[config.mk]
export PLATFORM = asap7
export DESIGN_NAME = demux_1to8_sched_flat
export DESIGN_NICKNAME = d
export VERILOG_FILES = /design/src/rtl/demux_1to8_sched_pkg.sv /design/src/rtl/demux_1to8_sched_if.sv /design/src/rtl/demux_1to8_sched_arb.sv /design/src/rtl/demux_1to8_sched.sv /design/src/flat_wrapper.sv
export SDC_FILE = /design/constraint.sdc
export NUM_CORES = 1
export LEC_CHECK = 0
export BUFFER_PORTS_ARGS = -buffer_cell BUFx3_ASAP7_75t_R
export CORE_MARGIN = 1.2
export CORE_UTILIZATION = 60
export CORNER = BC
export CTS_CLUSTER_DIAMETER = 15
export DETAILED_ROUTE_END_ITERATION = 10
export GPL_TIMING_DRIVEN = 0
export PLACE_DENSITY = 0.86
export SETUP_SLACK_MARGIN = 20.0
export SYNTH_ARGS = -nofsm -noshare
export SYNTH_HDL_FRONTEND = slang
export SYNTH_SLANG_ARGS = --single-unit
[constraint.sdc]
# times in ps, capacitances in fF
create_clock -name i_clk -period 500 [get_ports i_clk]
set_clock_uncertainty 15 [all_clocks]
set_input_delay 0 -clock i_clk [delete_from_list [all_inputs] [get_ports i_clk]]
set_output_delay 0 -clock i_clk [all_outputs]
set_load 0.5 [all_outputs]
[src/rtl/demux_1to8_sched_pkg.sv]
// Shared types and helpers for the 1-to-8 demux scheduler.
// Provides the FSM state, the channel geometry and the circular priority pick.
package demux_sched_pkg;

   localparam int unsigned NUM_CH = 8;
   localparam int unsigned SEL_W  = 3;

   typedef enum logic {IDLE, XFER} state_t;

   typedef struct packed {
      logic             vld;
      logic [SEL_W-1:0] idx;
   } pick_t;

   // First requesting channel strictly after ptr, wrapping 7 -> 0.
   function automatic pick_t next_rr(input logic [SEL_W-1:0] ptr, input logic [NUM_CH-1:0] req);
      pick_t            p;
      logic [SEL_W-1:0] c;
      p = '0;
      for (int unsigned i = 1; i <= NUM_CH; i++) begin
         c = SEL_W'(ptr + i);
         if (!p.vld && req[c]) begin
            p.vld = 1'b1;
            p.idx = c;
         end
      end
      return p;
   endfunction

endpackage

[src/rtl/demux_1to8_sched_if.sv]
// Stream-in / demux-out bundle of the scheduler.
// master = upstream source and channel sinks, slave = the scheduler itself.
interface demux_1to8_sched_if #(
   parameter int unsigned DATA_WIDTH = 8
);
   import demux_sched_pkg::*;

   logic                  i_valid;
   logic                  o_ready;
   logic [DATA_WIDTH-1:0] i_data;
   logic                  i_last;
   logic                  i_mode;
   logic [SEL_W-1:0]      i_dest;
   logic [NUM_CH-1:0]     i_ch_mask;
   logic [NUM_CH-1:0]     i_ch_ready;
   logic                  o_en;
   logic [SEL_W-1:0]      o_sel;
   logic [DATA_WIDTH-1:0] o_data;
   logic                  o_busy;
   logic                  o_timeout;

   modport master (
      output i_valid, i_data, i_last, i_mode, i_dest, i_ch_mask, i_ch_ready,
      input  o_ready, o_en, o_sel, o_data, o_busy, o_timeout
   );

   modport slave (
      input  i_valid, i_data, i_last, i_mode, i_dest, i_ch_mask, i_ch_ready,
      output o_ready, o_en, o_sel, o_data, o_busy, o_timeout
   );

endinterface

[src/rtl/demux_1to8_sched_arb.sv]
// Combinational masked round-robin pick over the eight demux channels.
module rr_arbiter_8
   import demux_sched_pkg::*;
(
   input  logic [NUM_CH-1:0] req,
   input  logic [SEL_W-1:0]  ptr,
   output logic [SEL_W-1:0]  gnt_idx,
   output logic              gnt_vld
);

   pick_t pick;

   assign pick    = next_rr(ptr, req);
   assign gnt_idx = pick.idx;
   assign gnt_vld = pick.vld;

endmodule

[src/rtl/demux_1to8_sched.sv]
// Burst scheduler feeding the 1-to-8 demux: arbitrates a channel, then moves
// up to BURST_LEN beats to it with registered enable/select/data.
module demux_1to8_sched
   import demux_sched_pkg::*;
#(
   parameter int unsigned DATA_WIDTH = 8,
   parameter int unsigned BURST_LEN  = 4,
   parameter int unsigned STALL_MAX  = 64
) (
   input  logic               i_clk,
   input  logic               i_rst_n,
   demux_1to8_sched_if.slave  bus
);

   localparam int unsigned        CNT_W      = (BURST_LEN > 1) ? $clog2(BURST_LEN) : 1;
   localparam int unsigned        STALL_W    = (STALL_MAX > 1) ? $clog2(STALL_MAX) : 1;
   localparam logic [CNT_W-1:0]   CNT_LAST   = CNT_W'(BURST_LEN - 1);
   localparam logic [STALL_W-1:0] STALL_LAST = STALL_W'((STALL_MAX > 0) ? STALL_MAX - 1 : 0);
   localparam bit                 WD_EN      = (STALL_MAX != 0);

   state_t                state_q, state_d;
   logic [SEL_W-1:0]      sel_q, sel_d;
   logic [SEL_W-1:0]      ptr_q, ptr_d;
   logic [CNT_W-1:0]      cnt_q, cnt_d;
   logic [STALL_W-1:0]    stall_q, stall_d;
   logic [DATA_WIDTH-1:0] data_q, data_d;
   logic                  en_q, en_d;
   logic                  to_q, to_d;

   logic [NUM_CH-1:0]     elig;
   logic [SEL_W-1:0]      rr_idx, grant_idx;
   logic                  rr_vld, grant_vld;
   logic                  ready, accept;

   assign elig = bus.i_ch_mask & bus.i_ch_ready;

   rr_arbiter_8 u_arb (
      .req     (elig),
      .ptr     (ptr_q),
      .gnt_idx (rr_idx),
      .gnt_vld (rr_vld)
   );

   // Mode, destination and mask only matter here, i.e. in IDLE.
   assign grant_idx = bus.i_mode ? bus.i_dest       : rr_idx;
   assign grant_vld = bus.i_mode ? elig[bus.i_dest] : rr_vld;

   assign ready  = (state_q == XFER) && bus.i_ch_ready[sel_q];
   assign accept = ready && bus.i_valid;

   always_comb begin
      state_d = state_q;
      sel_d   = sel_q;
      ptr_d   = ptr_q;
      cnt_d   = cnt_q;
      stall_d = stall_q;
      data_d  = data_q;
      en_d    = 1'b0;
      to_d    = 1'b0;
      unique case (state_q)
         IDLE: begin
            if (bus.i_valid && grant_vld) begin
               state_d = XFER;
               sel_d   = grant_idx;
               ptr_d   = grant_idx;
               cnt_d   = '0;
               stall_d = '0;
            end
         end
         XFER: begin
            if (accept) begin
               data_d  = bus.i_data;
               en_d    = 1'b1;
               cnt_d   = cnt_q + 1'b1;
               stall_d = '0;
               if (bus.i_last || cnt_q == CNT_LAST) state_d = IDLE;
            end else if (WD_EN && stall_q == STALL_LAST) begin
               // Abort keeps ptr on the stalled channel so it loses priority next time.
               state_d = IDLE;
               to_d    = 1'b1;
               stall_d = '0;
            end else begin
               stall_d = stall_q + 1'b1;
            end
         end
      endcase
   end

   always_ff @(posedge i_clk or negedge i_rst_n) begin
      if (!i_rst_n) begin
         state_q <= IDLE;
         sel_q   <= '0;
         ptr_q   <= '1;
         cnt_q   <= '0;
         stall_q <= '0;
         data_q  <= '0;
         en_q    <= 1'b0;
         to_q    <= 1'b0;
      end else begin
         state_q <= state_d;
         sel_q   <= sel_d;
         ptr_q   <= ptr_d;
         cnt_q   <= cnt_d;
         stall_q <= stall_d;
         data_q  <= data_d;
         en_q    <= en_d;
         to_q    <= to_d;
      end
   end

   assign bus.o_ready   = ready;
   assign bus.o_en      = en_q;
   assign bus.o_sel     = sel_q;
   assign bus.o_data    = data_q;
   assign bus.o_busy    = (state_q == XFER);
   assign bus.o_timeout = to_q;

endmodule
[src/flat_wrapper.sv]
// flat-port wrapper written by rule: the top's interface ports become plain ports
module demux_1to8_sched_flat import demux_sched_pkg::*;
#(
   parameter int unsigned DATA_WIDTH = 8,
   parameter int unsigned BURST_LEN  = 4,
   parameter int unsigned STALL_MAX  = 64
)
  (i_clk, i_rst_n, bus_i_valid, bus_i_data, bus_i_last, bus_i_mode, bus_i_dest, bus_i_ch_mask, bus_i_ch_ready, bus_o_ready, bus_o_en, bus_o_sel, bus_o_data, bus_o_busy, bus_o_timeout);
  demux_1to8_sched_if #(.DATA_WIDTH(DATA_WIDTH)) bus_i ();
  input  logic i_clk;
  input  logic i_rst_n;
  input wire logic [$bits(bus_i.i_valid)-1:0] bus_i_valid;
  input wire logic [$bits(bus_i.i_data)-1:0] bus_i_data;
  input wire logic [$bits(bus_i.i_last)-1:0] bus_i_last;
  input wire logic [$bits(bus_i.i_mode)-1:0] bus_i_mode;
  input wire logic [$bits(bus_i.i_dest)-1:0] bus_i_dest;
  input wire logic [$bits(bus_i.i_ch_mask)-1:0] bus_i_ch_mask;
  input wire logic [$bits(bus_i.i_ch_ready)-1:0] bus_i_ch_ready;
  output wire logic [$bits(bus_i.o_ready)-1:0] bus_o_ready;
  output wire logic [$bits(bus_i.o_en)-1:0] bus_o_en;
  output wire logic [$bits(bus_i.o_sel)-1:0] bus_o_sel;
  output wire logic [$bits(bus_i.o_data)-1:0] bus_o_data;
  output wire logic [$bits(bus_i.o_busy)-1:0] bus_o_busy;
  output wire logic [$bits(bus_i.o_timeout)-1:0] bus_o_timeout;
  assign bus_i.i_valid = bus_i_valid;
  assign bus_i.i_data = bus_i_data;
  assign bus_i.i_last = bus_i_last;
  assign bus_i.i_mode = bus_i_mode;
  assign bus_i.i_dest = bus_i_dest;
  assign bus_i.i_ch_mask = bus_i_ch_mask;
  assign bus_i.i_ch_ready = bus_i_ch_ready;
  assign bus_o_ready = bus_i.o_ready;
  assign bus_o_en = bus_i.o_en;
  assign bus_o_sel = bus_i.o_sel;
  assign bus_o_data = bus_i.o_data;
  assign bus_o_busy = bus_i.o_busy;
  assign bus_o_timeout = bus_i.o_timeout;
  demux_1to8_sched #(.DATA_WIDTH(DATA_WIDTH), .BURST_LEN(BURST_LEN), .STALL_MAX(STALL_MAX)) u_core (.i_clk(i_clk), .i_rst_n(i_rst_n), .bus(bus_i));
endmodule
[asap7_excerpts/config.mk]
# Some lines of asap7/config.mk
# The design's config.mk overrides what is set with ?=.
export DONT_USE_CELLS          = *x1p*_ASAP7* *xp*_ASAP7*
export DONT_USE_CELLS          += SDF* ICG*
export IO_PLACER_H             ?= M4
export IO_PLACER_V             ?= M5
export MIN_ROUTING_LAYER       ?= M2
export MIN_CLK_ROUTING_LAYER   ?= M4
export MAX_ROUTING_LAYER       ?= M7
[asap7_excerpts/tech.lef]
# Some lines of asap7/lef/asap7_tech_1x_201209.lef
LAYER M2
  TYPE ROUTING ;
  DIRECTION HORIZONTAL ;
  WIDTH 0.018 ;
  PITCH 0.045 0.036 ;
END M2
LAYER M3
  TYPE ROUTING ;
  DIRECTION VERTICAL ;
  PITCH 0.036 ;
  WIDTH 0.018 ;
END M3
LAYER M4
  TYPE ROUTING ;
  DIRECTION HORIZONTAL ;
  PITCH 0.048 ;
  WIDTH 0.024 ;
END M4
LAYER M5
  TYPE ROUTING ;
  DIRECTION VERTICAL ;
  PITCH 0.048 ;
  WIDTH 0.024 ;
END M5
LAYER M6
  TYPE ROUTING ;
  DIRECTION HORIZONTAL ;
  PITCH 0.064 ;
  WIDTH 0.032 ;
END M6
LAYER M7
  TYPE ROUTING ;
  DIRECTION VERTICAL ;
  PITCH 0.064 ;
  WIDTH 0.032 ;
  TYPE ROUTING ;
  DIRECTION VERTICAL ;
END M7
# Some lines of asap7/lef/asap7sc7p5t_28_R_1x_220121a.lef
SITE asap7sc7p5t
  CLASS CORE ;
  SIZE 0.054 BY 0.270 ;
END asap7sc7p5t
[asap7_excerpts/setRC.tcl]
# Some lines of asap7/setRC.tcl
# Resistance in kohm and capacitance in fF, per um of wire. Final timing uses extracted values instead.
set_layer_rc -layer M2 -resistance 4.62311E-02 -capacitance 1.84542E-01
set_layer_rc -layer M3 -resistance 3.63251E-02 -capacitance 1.53955E-01
set_layer_rc -layer M4 -resistance 2.03083E-02 -capacitance 1.89434E-01
set_layer_rc -layer M5 -resistance 1.93005E-02 -capacitance 1.71593E-01
set_layer_rc -layer M6 -resistance 1.18619E-02 -capacitance 1.76146E-01
set_layer_rc -layer M7 -resistance 1.25311E-02 -capacitance 1.47030E-01
set_wire_rc -signal -resistance 3.23151E-02 -capacitance 1.73323E-01
set_wire_rc -clock -resistance 5.13971E-02 -capacitance 1.44549E-01
[asap7_excerpts/cells.lib]
/* Parts of the Liberty data used for synthesis and timing (excerpt, values as in the source). It
   holds, for a selection of cell families, the type with the most instances after synthesis of run
   1. It also covers part of the worst setup path after layout of run 1. Delay tables are given for
   some arcs of that path. Where several tables fit an arc's edges, the slowest sets its delay;
   tables that set no delay on this path are left out. The other tables are samples, cut to their
   first index points. All files have the units and conditions of the first. Other cells, attributes
   and tables are omitted. */
/* asap7/lib/NLDM/asap7sc7p5t_AO_RVT_FF_nldm_211120.lib.gz */
library (asap7sc7p5t_AO_RVT_FF_nldm_211120) {
  delay_model : table_lookup;
  capacitive_load_unit (1,ff);
  leakage_power_unit : "1pW";
  time_unit : "1ps";
  voltage_unit : "1V";
  nom_temperature : 0;
  nom_voltage : 0.77;
  operating_conditions (PVT_0P77V_0C) {
    process : 1;
    temperature : 0;
    voltage : 0.77;
  }
  cell (AO21x1_ASAP7_75t_R) {
    area : 0.08748;
    leakage_power () {
      value : 82.0151;
    }
    pin (Y) {
      direction : output;
      function : "(A1 * A2) + (B)";
      max_capacitance : 46.08;
    }
    pin (A1) {
      direction : input;
      capacitance : 0.620008;
    }
    pin (A2) {
      direction : input;
      capacitance : 0.634173;
    }
    pin (B) {
      direction : input;
      capacitance : 0.634463;
    }
  }
}
/* asap7/lib/NLDM/asap7sc7p5t_INVBUF_RVT_FF_nldm_220122.lib.gz */
library (asap7sc7p5t_INVBUF_RVT_FF_nldm_211120) {
  lu_table_template (delay_template_7x7_x1) {
    variable_1 : input_net_transition;
    variable_2 : total_output_net_capacitance;
  }
  cell (BUFx2_ASAP7_75t_R) {
    area : 0.0729;
    pin (Y) {
      direction : output;
      function : "A";
      max_capacitance : 92.16;
      timing () {
        related_pin : "A";
        timing_sense : positive_unate;
        timing_type : combinational;
        cell_rise (delay_template_7x7_x1) {
          index_1 ("5, 10, 20, 40, 80, 160, 320");
          index_2 ("1.44, 2.88, 5.76, 11.52, 23.04, 46.08, 92.16");
          values ( \
            "12.833, 15.1458, 19.2469, 27.0069, 42.2618, 72.6543, 133.354", \
            "14.375, 16.6819, 20.7855, 28.5441, 43.7948, 74.1835, 134.892", \
            "17.1077, 19.4002, 23.4934, 31.2509, 46.5124, 76.8973, 137.61", \
            "20.8177, 23.184, 27.2907, 35.1222, 50.3904, 80.7705, 141.482", \
            "25.6039, 28.1015, 32.3042, 40.0777, 55.4388, 85.8452, 146.558", \
            "31.6728, 34.398, 38.8072, 46.5747, 61.8341, 92.0182, 152.527", \
            "38.4882, 41.6179, 46.4592, 54.3858, 69.8277, 100.137, 160.306" \
          );
        }
      }
    }
    pin (A) {
      direction : input;
      capacitance : 0.577042;
    }
  }
  cell (INVx1_ASAP7_75t_R) {
    area : 0.04374;
    leakage_power () {
      value : 32.6162;
    }
    pin (Y) {
      direction : output;
      function : "!A";
      max_capacitance : 46.08;
    }
    pin (A) {
      direction : input;
      capacitance : 0.683716;
    }
  }
}
/* asap7/lib/NLDM/asap7sc7p5t_OA_RVT_FF_nldm_211120.lib.gz */
library (asap7sc7p5t_OA_RVT_FF_nldm_211120) {
  lu_table_template (delay_template_7x7_x1) {
    variable_1 : input_net_transition;
    variable_2 : total_output_net_capacitance;
  }
  cell (OA211x2_ASAP7_75t_R) {
    area : 0.11664;
    pin (Y) {
      direction : output;
      function : "(A1 * B * C) + (A2 * B * C)";
      max_capacitance : 92.16;
      timing () {
        related_pin : "C";
        timing_sense : positive_unate;
        timing_type : combinational;
        when : "(A1 * A2 * B)";
        cell_fall (delay_template_7x7_x1) {
          index_1 ("5, 10, 20, 40, 80, 160, 320");
          index_2 ("1.44, 2.88, 5.76, 11.52, 23.04, 46.08, 92.16");
          values ( \
            "27.1437, 30.0481, 34.6625, 42.3958, 56.3538, 83.3534, 137.074", \
            "28.6706, 31.5883, 36.2155, 43.9349, 57.895, 84.929, 138.605", \
            "31.9513, 34.8739, 39.486, 47.2416, 61.2327, 88.2592, 141.959", \
            "39.046, 41.9706, 46.5695, 54.2892, 68.2576, 95.2904, 148.977", \
            "51.105, 54.2167, 59.0118, 66.8086, 80.8461, 107.709, 161.442", \
            "68.6112, 72.0345, 77.2663, 85.5249, 99.8177, 126.838, 180.398", \
            "94.7547, 98.6063, 104.514, 113.382, 128.08, 155.176, 208.584" \
          );
        }
      }
    }
    pin (A1) {
      direction : input;
      capacitance : 0.541166;
    }
    pin (A2) {
      direction : input;
      capacitance : 0.570419;
    }
    pin (B) {
      direction : input;
      capacitance : 0.437017;
    }
    pin (C) {
      direction : input;
      capacitance : 0.447261;
    }
  }
}
/* asap7/lib/NLDM/asap7sc7p5t_SIMPLE_RVT_FF_nldm_211120.lib.gz */
library (asap7sc7p5t_SIMPLE_RVT_FF_nldm_250407) {
  power_lut_template (power_template_7x7) {
    variable_1 : input_transition_time;
    variable_2 : total_output_net_capacitance;
  }
  cell (AND3x1_ASAP7_75t_R) {
    area : 0.08748;
    cell_leakage_power : 64.4823;
    leakage_power () {
      value : 64.4823;
    }
    pin (Y) {
      direction : output;
      function : "(A * B * C)";
      max_capacitance : 46.08;
      internal_power () {
        related_pin : "C";
        rise_power (power_template_7x7) {
          index_1 ("5, 10, 20");
          index_2 ("0.72, 1.44");
          values ( \
            "0.362125, 0.371959", \
            "0.351447, 0.361175", \
            "0.34154, 0.347904" \
          );
        }
      }
    }
    pin (A) {
      direction : input;
      capacitance : 0.653322;
    }
    pin (B) {
      direction : input;
      capacitance : 0.612447;
    }
    pin (C) {
      direction : input;
      capacitance : 0.645417;
    }
  }
}
/* asap7/lib/NLDM/asap7sc7p5t_SEQ_RVT_FF_nldm_220123.lib */
library (asap7sc7p5t_SEQ_RVT_FF_nldm_220123) {
  power_lut_template (passive_power_template_7x1) {
    variable_1 : input_transition_time;
  }
  cell (DFFASRHQNx1_ASAP7_75t_R) {
    area : 0.37908;
    leakage_power () {
      value : 190.671;
    }
    pin (QN) {
      direction : output;
      function : "IQN";
      max_capacitance : 46.08;
    }
    pin (CLK) {
      direction : input;
      capacitance : 0.503152;
      internal_power () {
        when : "(!D * !RESETN * !SETN * !QN)";
        rise_power (passive_power_template_7x1) {
          index_1 ("5, 10, 20");
          values ( \
            "0.3345, 0.32966, 0.324972" \
          );
        }
      }
    }
    pin (D) {
      direction : input;
      capacitance : 0.623429;
    }
    pin (RESETN) {
      direction : input;
      capacitance : 0.802909;
    }
    pin (SETN) {
      direction : input;
      capacitance : 1.16446;
    }
    ff (IQN,IQNN) {
      clear : "!SETN";
      clocked_on : "CLK";
      next_state : "!D";
      preset : "!RESETN";
    }
  }
}
* Use of the excerpt's cells after synthesis of run 1
Cells by type:
- INVx1 | count 31, area 1.356 sq um
- DFFASRHQNx1 | count 25, area 9.477 sq um
- AND3x1 | count 23, area 2.012 sq um
- AO21x1 | count 22, area 1.925 sq um
- OA211x2 | count 12, area 1.400 sq um
- BUFx2 | count 5, area 0.364 sq um
- types not in the excerpt (37) | count 158, area 19.187 sq um
- all cells | count 276, area 35.721 sq um

* Slew, load and delay along the final worst setup path of run 1
Loads are pin plus wire capacitance. Wire resistance can move a delay away from a plain table lookup.
Launch: path type flip-flop to flip-flop, clock arrival at the launching flip-flop 35.9 ps
Arc by arc:
- DFFASRHQNx1 | arc CLK -> QN, transitions rise -> fall, input wire delay 0.0 ps, slew at the input 30.3 ps, fanout 2, load capacitance 4.59 fF, arc delay 58.3 ps, arrival at the output 94.2 ps
- BUFx6f | arc A -> Y, transitions fall -> fall, input wire delay 1.3 ps, slew at the input 38.2 ps, fanout 10, load capacitance 10.74 fF, arc delay 24.0 ps, arrival at the output 119.4 ps
- INVx4 | arc A -> Y, transitions fall -> rise, input wire delay 1.2 ps, slew at the input 15.1 ps, fanout 4, load capacitance 4.37 fF, arc delay 8.7 ps, arrival at the output 129.4 ps
- BUFx6f | arc A -> Y, transitions rise -> rise, input wire delay 0.2 ps, slew at the input 10.9 ps, fanout 10, load capacitance 10.86 fF, arc delay 16.9 ps, arrival at the output 146.4 ps
- AO31x2 | arc A2 -> Y, transitions rise -> rise, input wire delay 0.4 ps, slew at the input 15.0 ps, fanout 3, load capacitance 3.42 fF, arc delay 20.9 ps, arrival at the output 167.8 ps
- OAI21x1 | arc A1 -> Y, transitions rise -> fall, input wire delay 0.5 ps, slew at the input 15.8 ps, fanout 4, load capacitance 3.28 fF, arc delay 12.9 ps, arrival at the output 181.1 ps
- OA211x2 | arc C -> Y, transitions fall -> fall, input wire delay 0.3 ps, slew at the input 21.4 ps, fanout 5, load capacitance 4.14 fF, arc delay 37.1 ps, arrival at the output 218.5 ps
- AND5x2 | arc C -> Y, transitions fall -> fall, input wire delay 0.8 ps, slew at the input 19.0 ps, fanout 8, load capacitance 6.54 fF, arc delay 29.4 ps, arrival at the output 248.7 ps
- AO21x1 | arc A1 -> Y, transitions fall -> fall, input wire delay 0.7 ps, slew at the input 21.7 ps, fanout 4, load capacitance 2.90 fF, arc delay 24.9 ps, arrival at the output 274.4 ps
- AO221x1 | arc C -> Y, transitions fall -> fall, input wire delay 0.2 ps, slew at the input 18.5 ps, fanout 1, load capacitance 0.77 fF, arc delay 24.2 ps, arrival at the output 298.7 ps
- BUFx2 | arc A -> Y, transitions fall -> fall, input wire delay 0.1 ps, slew at the input 9.0 ps, fanout 2, load capacitance 3.57 fF, arc delay 17.5 ps, arrival at the output 316.3 ps
- OAI21x1 | arc B -> Y, transitions fall -> rise, input wire delay 0.7 ps, slew at the input 12.9 ps, fanout 1, load capacitance 0.88 fF, arc delay 6.6 ps, arrival at the output 323.6 ps
- BUFx2 | arc A -> Y, transitions rise -> rise, input wire delay 0.1 ps, slew at the input 16.5 ps, fanout 1, load capacitance 0.74 fF, arc delay 15.0 ps, arrival at the output 338.7 ps
At the end point: arrival time 338.8 ps, data required time 509.8 ps, path slack 171.0 ps

==> metrics.md, run 1 <==
| Metric | Value |
|---|---|
| Ys Warns | `1` |
| Synth area leaders | `DFFASRHQNx1 27%, AND3x1 5.6%, AO21x1 5.4%, AND2x2 4.4%, AOI211x1 4.4%` |
| Clock buffer depth | `2` |
| Delay-heaviest family, CP | `compound AO/OA/AOI/OAI gates` |
| Ports | `47` |
| Syn Inst Count | `about 280` |
| Clock-pin slew on the worst setup and hold paths | `30 ps` |
| M4 WL | `about 110 µm` |
| Die ar. | `102 µm²` |
| Setup bufs post-CTS | `0` |
| WL per Instance | `roughly 1.9 µm` |
| Slew HR | `0.724` |
| Largest net degree at the start of global routing | `26` |
| Pins over their slew limit | `0` |
| WHS Endpoint | `u_core.bus.o_busy` |
| Placer congestion estimate | `approximately 0.57` |
| Worst stage delay on the critical path | `58 ps` |
| VDD IR max | `4030 µV` |
| Antenna Nets Post-Route | `0` |
| Nets | `424` |
| Initial core utilization | `0.616` |
| Crit path buf inv count | `5` |
| Routed WL | `839 µm` |
| # clock sinks | `25` |
| Critical Path Fanout Max | `10` |
| GRT Residual Overflow | `0` |
| Vias in the first global route | `2973` |
| Fraction of layout cells with a size suffix above 1 | `0.442` |
| Clock buffer count from CTS | `3` |
| DP Area | `42.4 µm²` |
| Finished Cell Area | `45.7 µm²` |
| Top FF cell, synth | `DFFASRHQNx1` |
| Critical R2R Launch | `u_core.ptr_q[1]` |
| Post-CTS Resized | `0` |
| FFs w/ async S/R, synth | `1.00` |
| Pwr Density | `16400 mW/mm²` |
| P_leak | `25.0 nW` |
| CP startpoint kind | `flip-flop` |
| Final worst path period share | `0.658` |
| Measured slew at the worst slew-check pin | `slightly below 90 ps` |
| CTS Hold Bufs | `40` |
| Minimum clock period | `329 ps` |
| Post-synthesis cell type count | `43` |
| Critical path capture point type | `flip-flop` |
| TritonCTS clock tree | `built` |
| Root buf cell | `BUFx2` |
| Worst path required time | `~510 ps` |
| Vias/cell | `~7.1` |
| Hold path depth | `5` |
| Fill count | `273` |
| Reg-to-Reg End | `u_core.bus.o_sel[2]` |
| Yosys top cell by area | `DFFASRHQNx1` |
| Fmax | `about 3.0 GHz` |
| Number of max-cap violations | `0` |
| Height of the die | `10.1 µm` |
| Synth top area share | `0.265` |
| DP Wirelength | `625 µm` |
| Sequential area share after synthesis | `0.265` |
| Flop-to-flop setup slack | `171 ps` |
| Worst skew pair latency | `37 ps` |
| Diodes inserted | `0` |
| M2 WL | `283 µm` |
| DRT Pass-1 Iters | `4` |
| Area grow syn2layout | `28.0%` |
| Post-Syn Area | `35.7 µm²` |
| DRC viols | `0` |
| Hold_sp | `bus_i_last` |
| RSZ-0062 raised after global routing | `no` |
| GRT Resource Usage Total | `0.102` |
| Core area | `58.0 µm²` |
| Register bit total from synthesis | `25` |
| CP max stage cell | `DFFASRHQNx1` |
| Syn Area/Cell | `0.129 µm²` |
| Final setup violation count | `0` |
| First-pass GRT wire length | `1360 µm` |
| Critical Path AT | `339 ps` |
| Routed M3 length | `411 µm` |
| Status | `completed` |
| Hold crit path type | `input pin to flip-flop` |
| Crit path cell chain | `BUFx6f -> INVx4 -> BUFx6f -> AO31x2 -> OAI21x1 -> OA211x2 -> AND5x2 -> AO21x1 -> AO221x1 -> BUFx2 -> OAI21x1 -> BUFx2` |
| Htree depth | `1` |
| CP Class | `flip-flop to flip-flop` |
| Die Wd | `10.1 µm` |
| PortBufs | `46` |
| DR vias | `between 3000 and 4000` |
| Drt initial violations | `76` |
| FF-to-FF path depth | `12` |
| Final Hold Vio Count | `0` |
| Num rows | `28` |
| Final setup TNS | `0 ps` |
## kinds of logic (layout without fill, tap and decap cells)
group | count (synthesis) | count (layout) | synth area share
DFF | 25 | 25 | 0.265
other | 1 | 25 | 0.00122
AOI/OAI and AO/OA | 104 | 104 | 0.374
xor gates and xnor gates | 6 | 6 | 0.0273
buffers and inverters | 44 | 135 | 0.0739
and+or+nand+nor | 96 | 96 | 0.258
## synth_stat cells (2+ instances only)
master / count
DFFASRHQNx1: 25
AOI21x1: 6
OR2x2: 6
BUFx3: 2
OA211x2: 12
BUFx2: 5
OA31x2: 3
NAND3x1: 3
AND2x2: 18
OA22x2: 2
AO221x1: 6
AO31x2: 4
NOR2x1: 7
BUFx6f: 4
OA21x2: 11
AO21x1: 22
AO22x1: 6
AND4x1: 3
AOI22x1: 2
AO22x2: 2
OAI22x1: 2
AOI211x1: 9
AND3x1: 23
NAND2x1: 15
XNOR2x2: 4
OR3x1: 14
OAI21x1: 13
AO32x1: 2
INVx1: 31
## cells in the final DEF, fill, tap and decap left out, types with 11 or more instances in the layout
cell type / count
BUFx2: 50
BUFx3: 48
INVx1: 31
DFFASRHQNx1: 25
TIEHIx1: 25
AND3x1: 23
AO21x1: 22
AND2x2: 18
NAND2x1: 15
OR3x1: 14
OAI21x1: 13
OA211x2: 12
OA21x2: 11
## worst max path at each step
| stage | start | end | slack [ps] | depth (start not counted) |
|---|---|---|---|---|
| 3_5_place_dp | u_core.ptr_q[1] | u_core.bus.o_sel[0] | 188 | 9 |
| 5_1_grt | u_core.ptr_q[1] | u_core.bus.o_sel[2] | 162 | 12 |
| 6_report | u_core.ptr_q[1] | u_core.bus.o_sel[2] | 171 | 12 |
| 4_1_cts | u_core.ptr_q[1] | u_core.bus.o_sel[2] | 175 | 12 |
| 3_3_place_gp | u_core.ptr_q[1] | u_core.bus.o_sel[0] | 189 | 9 |
| 2_1_floorplan | u_core.ptr_q[1] | u_core.ptr_q[0] | 210 | 9 |
## metal layers
metal  vias up  part of all wire  track usage
M7           -                 0            0
M6           0                 0            0
M5           0             0.035       0.0226
M4          32              0.14       0.0290
M3         271              0.49        0.208
M2        1679              0.34        0.234
M1        1208                 -            -
## state kept, by name (all words and copies together), names as in the netlist
signal	flops
u_core.bus.o_busy	1
u_core.ptr_q	3
u_core.stall_q	6
u_core.bus.o_timeout	1
u_core.bus.o_data	8
u_core.bus.o_en	1
u_core.bus.o_sel	3
u_core.cnt_q	2
## metrics by stage
stage          utilization  cells  total power [mW]  setup WS (ps)  hold WS, ps
2_1_floorplan            -    300             0.605            210        -40.8
3_3_place_gp         0.732    402             0.687            189        -9.48
3_5_place_dp         0.732    402             0.693            188        -9.06
4_1_cts              0.787    446             0.741            175        0.562
5_1_grt              0.788    447             0.773            162         1.18
6_report             0.788    447             0.748            171         1.56
## worst reg2reg max path, stage delays in order, from the launching register on
cell,delay [ps]
DFFASRHQNx1,58
BUFx6f,25
INVx4,10
BUFx6f,17
AO31x2,21
OAI21x1,13
OA211x2,37
AND5x2,30
AO21x1,26
AO221x1,24
BUFx2,18
OAI21x1,7
BUFx2,15
## layout make-up
class	instances	area [µm²]	share of cell area
multi-input combinational	206	23.6	0.515
sequential	25	9.48	0.207
timing repair buffer	87	7.01	0.153
tap	56	1.63	0.0357
inverter	33	1.52	0.0332
buffer	11	1.12	0.0246
tie	25	1.09	0.0239
clock buffer	4	0.292	0.00638
## power breakdown
part / switching, mW / leakage (nW) / internal (mW)
combinational: 0.288 / 22.0 / 0.282
sequential: 0.0277 / 2.83 / 0.118
clock: 0.0221 / 0.174 / 0.0108
total: 0.338 / 25.0 / 0.410
No activity file was read; power rests on OpenSTA's default activity.
==> run 2, diff against run 1 <==
Settings changed: CORE_UTILIZATION 60 to 52, PLACE_DENSITY 0.86 to 0.8.
Clock period 500 ps to 270 ps, I/O delays scaled along.
==> run 2 against run 1 <==
The flow now finishes with violations (negative setup slack). Wire length is 6.6% higher. Largest cell class unchanged. Critical endpoint is now u_core.cnt_q[1]. Critical path depth is 1 lower. Clock-buffer cell count is 1 lower. Highest routed layer unchanged.
==> metrics.md, run 2 (synthesized netlist as in run 1, its figures left out) <==
| Metric | Value |
|---|---|
| Worst skew pair latency | `39 ps` |
| Combinational Power Share | `0.780` |
| Routed WL | `894 µm` |
| Worst path required time | `281 ps` |
| Clock-pin slew on the worst setup and hold paths | `roughly 34 ps` |
| TritonCTS clock tree | `built` |
| Vias/cell | `6.97` |
| Clock buffer count from CTS | `3` |
| First-pass GRT wire length | `1470 µm` |
| Diodes inserted | `0` |
| Number of max-cap violations | `0` |
| Final setup TNS | `-309 ps` |
| DRT Pass-1 Iters | `4` |
| Root buf cell | `BUFx2` |
| Hold crit path type | `input pin to flip-flop` |
| Num rows | `30` |
| Sw Share | `0.440` |
| Worst hold slack | `0.0501 ps` |
| GRT Residual Overflow | `0` |
| M2 WL | `298 µm` |
| Commonest non-fill, non-tap cell in the layout | `BUFx3` |
| DRC viols | `0` |
| CP Class | `flip-flop to flip-flop` |
| Pins over their slew limit | `0` |
| Pwr Density | `31400 mW/mm²` |
| Power Total | `1.52 mW` |
| Nets | `around 450` |
| Fmax | `3.36 GHz` |
| WL per Instance | `1.88 µm` |
| Placer congestion estimate | `0.560` |
| Slew HR | `0.742` |
| DR vias | `3318` |
| Clk network pwr share | `0.042` |
| VDD IR max | `6040 µV` |
| Drt initial violations | `65` |
| Final worst path period share | `1.10` |
| M4 WL | `105 µm` |
| Max FFs per register | `8` |
| Initial core utilization | `0.537` |
| Finished Cell Area | `48.6 µm²` |
| Critical Path AT | `309 ps` |
| Area grow syn2layout | `35.9%` |
| # clock sinks | `25` |
| DP Wirelength | `654 µm` |
| Htree depth | `1` |
| Clock buffer depth | `2` |
| RSZ-0062 raised after global routing | `yes` |
| Critical Path Fanout Max | `8` |
| Antenna Nets Post-Route | `0` |
| P_leak | `between 20 and 30 nW` |
| Critical path capture point type | `flip-flop` |
| Fraction of layout cells with a size suffix above 1 | `0.493` |
| Failing checks | `negative setup slack` |
| Measured slew at the worst slew-check pin | `82.6 ps` |
| Largest net degree at the start of global routing | `26` |
| Int Power | `0.853 mW` |
| Status | `finished with violations` |
| CP startpoint kind | `flip-flop` |
| Final Hold Vio Count | `0` |
| Final core occ | `0.730` |
| PortBufs | `46` |
| Core area | `66.5 µm²` |
| Die ar. | `114 µm²` |
| Height of the die | `10.7 µm` |
| GRT Resource Usage Total | `0.0980` |
| Routed M3 length | `463 µm` |
| Most frequent cells in the layout | `67 x BUFx3, 53 x BUFx2, 30 x INVx1` |
| Vias in the first global route | `3104` |
| Die Wd | `about 11 µm` |
| Psw | `0.670 mW` |
| Ports | `47` |
| Final setup violation count | `14` |
| Reg power frac | `0.177` |
| DP Area | `42.7 µm²` |
| Final worst-path setup slack | `-27.2 ps` |
| Minimum clock period | `297 ps` |
==> run 2: cell count changes in the layout (fill, tap and decap cells not counted), moves of 2 or more <==
cell,change
AO21x1,-3
AO21x2,+3
BUFx12f,+2
BUFx2,+3
BUFx3,+19
==> run 2: stage by stage <==
stage / worst slack [ps] / std cells
2_1_floorplan: -15.7 / 300
3_3_place_gp: -39.2 / 406
3_5_place_dp: -39.3 / 406
4_1_cts: -24.8 / 472
5_1_grt: -31.1 / 476
6_report: -27.2 / 476
==> run 2: routing by layer <==
| metal | track usage | vias to the layer above | share of wire |
|---|---|---|---|
| M1 | - | 1256 | - |
| M2 | 0.220 | 1756 | 0.33 |
| M3 | 0.206 | 269 | 0.52 |
| M4 | 0.0251 | 37 | 0.12 |
| M5 | 0.0220 | 0 | 0.030 |
| M6 | 0 | 0 | 0 |
| M7 | 0 | - | 0 |
==> run 2: final timing paths <==
check                           slack (ps)  cells past startpoint                 from              endpoint
max in group asynchronous              186                      6              i_rst_n       u_core.ptr_q[1]
min in group asynchronous               10                      6              i_rst_n   u_core.bus.o_sel[0]
worst min register to register          26                      1  u_core.bus.o_sel[2]   u_core.bus.o_sel[2]
worst min-delay path                  0.05                      6        bus_i_data[2]  u_core.bus.o_data[2]
worst max-delay path                   -27                     11      u_core.ptr_q[1]       u_core.cnt_q[1]
worst max register to register         -27                     11      u_core.ptr_q[1]       u_core.cnt_q[1]
==> run 2: worst max-delay path, stage by stage (launching register included) <==
cell and delay, ps:
DFFASRHQNx1 57, BUFx3 20, NOR2x2 12, BUFx3 19
AO32x1 24, OA31x2 22, AOI21x1 12, AND5x2 38
AOI21x1 17, BUFx3 19, OAI21x1 9, OA21x2 17
==> run 2: area by class of cell <==
| type | count | area [µm²] |
|---|---|---|
| clock buffers | 3 | 0.219 |
| flip-flops and latches | 25 | 9.48 |
| multi-input cells | 206 | 23.8 |
| plain buffers | 11 | 1.39 |
| well taps | 60 | 1.75 |
| repair buffers | 112 | 9.20 |
| clock inverters | 1 | 0.0875 |
| tie cells | 25 | 1.09 |
| inverters | 33 | 1.53 |
| fillers | 292 | 17.9 |
==> run 2: repair_timing <==
action	4_1_cts	5_1_grt
resized for setup	5	4
pin swaps	11	9
hold buffers	44	1
hold endpoints to repair	43	2
gates cloned	1	0
setup buffers	17	3
endpoints found under the setup margin	15	24
==> run 2: power groups by stage <==
stage,combinational (mW),sequential (mW),clock (mW)
after floorplan,0.861,0.267,0
after global placement,1.01,0.272,0
after detailed placement,1.02,0.274,0
after CTS,1.15,0.269,0.0637
after global routing,1.23,0.274,0.0686
final,1.19,0.270,0.0644
==> run 3, diff against run 2 <==
Settings changed: CORE_UTILIZATION 52 to 58, PLACE_DENSITY 0.8 to 0.84.
Clock period 270 ps to 280 ps, I/O delays scaled along.
==> run 3 against run 2 <==
Combinational power about the same. Global-route usage increased by 1.8 points. Critical endpoint is now u_core.bus.o_sel[0]. Design area increased by 0.33%. Non-clock buffer count decreased by 1. Largest cell class unchanged. Worst hold slack improved by 1.4 ps. The run still ends with negative setup slack unresolved. Largest power group unchanged. Maximum frequency decreased by 1.7%. Register-to-register slack improved by 5 ps.
==> metrics.md, run 3 (synthesized netlist as in run 1, its figures left out) <==
| Metric | Value |
|---|---|
| Placer congestion estimate | `0.571` |
| GRT Resource Usage Total | `0.116` |
| Measured slew at the worst slew-check pin | `83.5 ps` |
| Critical Path AT | `323 ps` |
| Reg power frac | `0.171` |
| DRC viols | `0` |
| Most frequent cells in the layout | `67 x BUFx3, 50 x BUFx2, 30 x INVx1` |
| GRT Residual Overflow | `0` |
| Number of max-cap violations | `0` |
| Pwr Density | `between 30000 and 40000 mW/mm²` |
| Final Hold Vio Count | `0` |
| Crit path cell chain | `BUFx6f -> BUFx12f -> AND3x1 -> AOI211x1 -> OR3x1 -> OA211x2 -> AO21x1 -> OR5x1 -> OA211x2 -> AO22x2` |
| # clock sinks | `25` |
| Final setup violation count | `15` |
| Combinational Power Share | `0.775` |
| Crit path buf inv count | `2` |
| Area grow syn2layout | `36.4%` |
| RSZ-0062 raised after global routing | `yes` |
| Clock buffer count from CTS | `3` |
| VDD IR max | `around 5600 µV` |
| Hold crit path type | `input pin to flip-flop` |
| Die Wd | `10.2 µm` |
| Drt initial violations | `53` |
| CP Class | `flip-flop to flip-flop` |
| Slew HR | `0.739` |
| Max FFs per register | `8` |
| DR vias | `3406` |
| DRT Pass-1 Iters | `4` |
| Final worst path period share | `1.08` |
| Largest net degree at the start of global routing | `26` |
| Worst hold slack | `1.45 ps` |
| Root buf cell | `BUFx2` |
| Area of the multi-input gates | `23.9 µm²` |
| P_leak | `27.9 nW` |
| Clk network pwr share | `0.054` |
| Sequential cell area | `9.48 µm²` |
| WL per Instance | `2.06 µm` |
| FF-to-FF path depth | `10` |
| M4 WL | `130 µm` |
| Ports | `47` |
| Final worst-path setup slack | `-22.5 ps` |
| CP max stage cell | `DFFASRHQNx1` |
| Status | `finished with violations` |
| TritonCTS clock tree | `built` |
| WP depth | `10` |
| DP Wirelength | `642 µm` |
| Worst path required time | `301 ps` |
| Worst stage delay on the critical path | `between 50 and 60 ps` |
| Routed M3 length | `494 µm` |
| Die ar. | `about 110 µm²` |
| First-pass GRT wire length | `1520 µm` |
| CP startpoint kind | `flip-flop` |
| Htree depth | `1` |
| Diodes inserted | `0` |
| Pins over their slew limit | `0` |
| Critical R2R Launch | `u_core.ptr_q[1]` |
| Critical path capture point type | `flip-flop` |
| Clock-pin slew on the worst setup and hold paths | `32 ps` |
| M2 WL | `306 µm` |
| Fraction of layout cells with a size suffix above 1 | `0.492` |
| Sw Share | `0.434` |
| Most common cell on crit path | `OA211x2` |
| Vias/cell | `around 7.2` |
| Fill count | `246` |
| Flop-to-flop setup slack | `-22 ps` |
| Power Total | `between 1.5 and 2 mW` |
| Final core occ | `0.829` |
| Worst setup path startpoint | `u_core.ptr_q[1]` |
| Num rows | `28` |
| Routed WL | `968 µm` |
| Core area | `58.8 µm²` |
| Dpl ws | `-27.5 ps` |
| Failing checks | `negative setup slack` |
| Int Power | `about 0.86 mW` |
| Initial core utilization | `0.608` |
| Minimum clock period | `302 ps` |
| Clock buffer depth | `2` |
| Critical Path Fanout Max | `6` |
| Reg-to-Reg End | `u_core.bus.o_sel[0]` |
| Worst skew pair latency | `38 ps` |
| Vias in the first global route | `3126` |
| Fmax | `3.31 GHz` |
| Delay-heaviest family, CP | `compound AO/OA/AOI/OAI gates` |
| Height of the die | `10.2 µm` |
| PortBufs | `46` |
| Nets | `448` |
| Crit path to | `u_core.bus.o_sel[0]` |
| Antenna Nets Post-Route | `0` |
| Commonest non-fill, non-tap cell in the layout | `BUFx3` |
| Psw | `~0.66 mW` |
-- run 3: cell count changes in the layout (fill, tap and decap cells not counted), sizes merged --
| cell | delta |
|---|---|
| INV | -1 |
-- run 3: tightest hold or removal path: stages --
cell	delay, ps
BUFx2	11
BUFx3	11
BUFx2	12
AND3x1	10
BUFx2	12
AO21x1	12
-- run 3: metal layers --
layer,vias up,part of all wire,GRT usage
M7,-,0,0
M6,0,0,0
M5,0,0.037,0.0310
M4,36,0.13,0.0322
M3,311,0.51,0.244
M2,1804,0.32,0.253
M1,1255,-,-
-- run 3: repair_timing --
action,4_1_cts,5_1_grt
hold buffers,41,0
pin swaps,16,12
cloned,2,0
setup buffers,17,5
resized for setup,9,3
setup endpoints to repair,15,15
endpoints found under the hold margin,42,0
-- run 3: power groups by stage --
stage | Sequential (mW) | Combinational [mW] | Clock (mW)
floorplan | 0.258 | 0.830 | 0
global placement | 0.263 | 0.975 | 0
detailed placement | 0.264 | 0.984 | 0
CTS | 0.258 | 1.12 | 0.0811
global route | 0.263 | 1.21 | 0.0847
finish | 0.260 | 1.18 | 0.0812
-- run 3: worst min-delay path by stage --
stage / start / endpoint / slack, ps / cells after the start
finish: bus_i_data[2] / u_core.bus.o_data[2] / 1 / 6
global route: bus_i_dest[1] / u_core.bus.o_sel[1] / 0.5 / 5
CTS: i_rst_n / u_core.bus.o_data[4] / 0.5 / 5
detailed placement: i_rst_n / u_core.bus.o_data[1] / -9 / 1
global placement: i_rst_n / u_core.bus.o_data[1] / -9 / 1
floorplan: i_rst_n / u_core.ptr_q[0] / -41 / 0
-- run 3: final cells by class --
type	instances	share of cell area
Buffer	11	0.0296
Clock buffer	4	0.00928
Inverter	33	0.0314
Multi-Input combinational cell	206	0.490
Sequential cell	25	0.195
Tap cell	56	0.0335
Tie cell	25	0.0224
Timing Repair Buffer	111	0.189
-- run 3: metrics by stage --
stage / TNS [ps] / std cells / instance area, µm²
finish: -181 / 471 / 48.7
global route: -268 / 471 / 48.7
CTS: -122 / 466 / 48.2
detailed placement: -233 / 402 / 42.6
global placement: -236 / 402 / 42.6
floorplan: -11.7 / 300 / 36.9
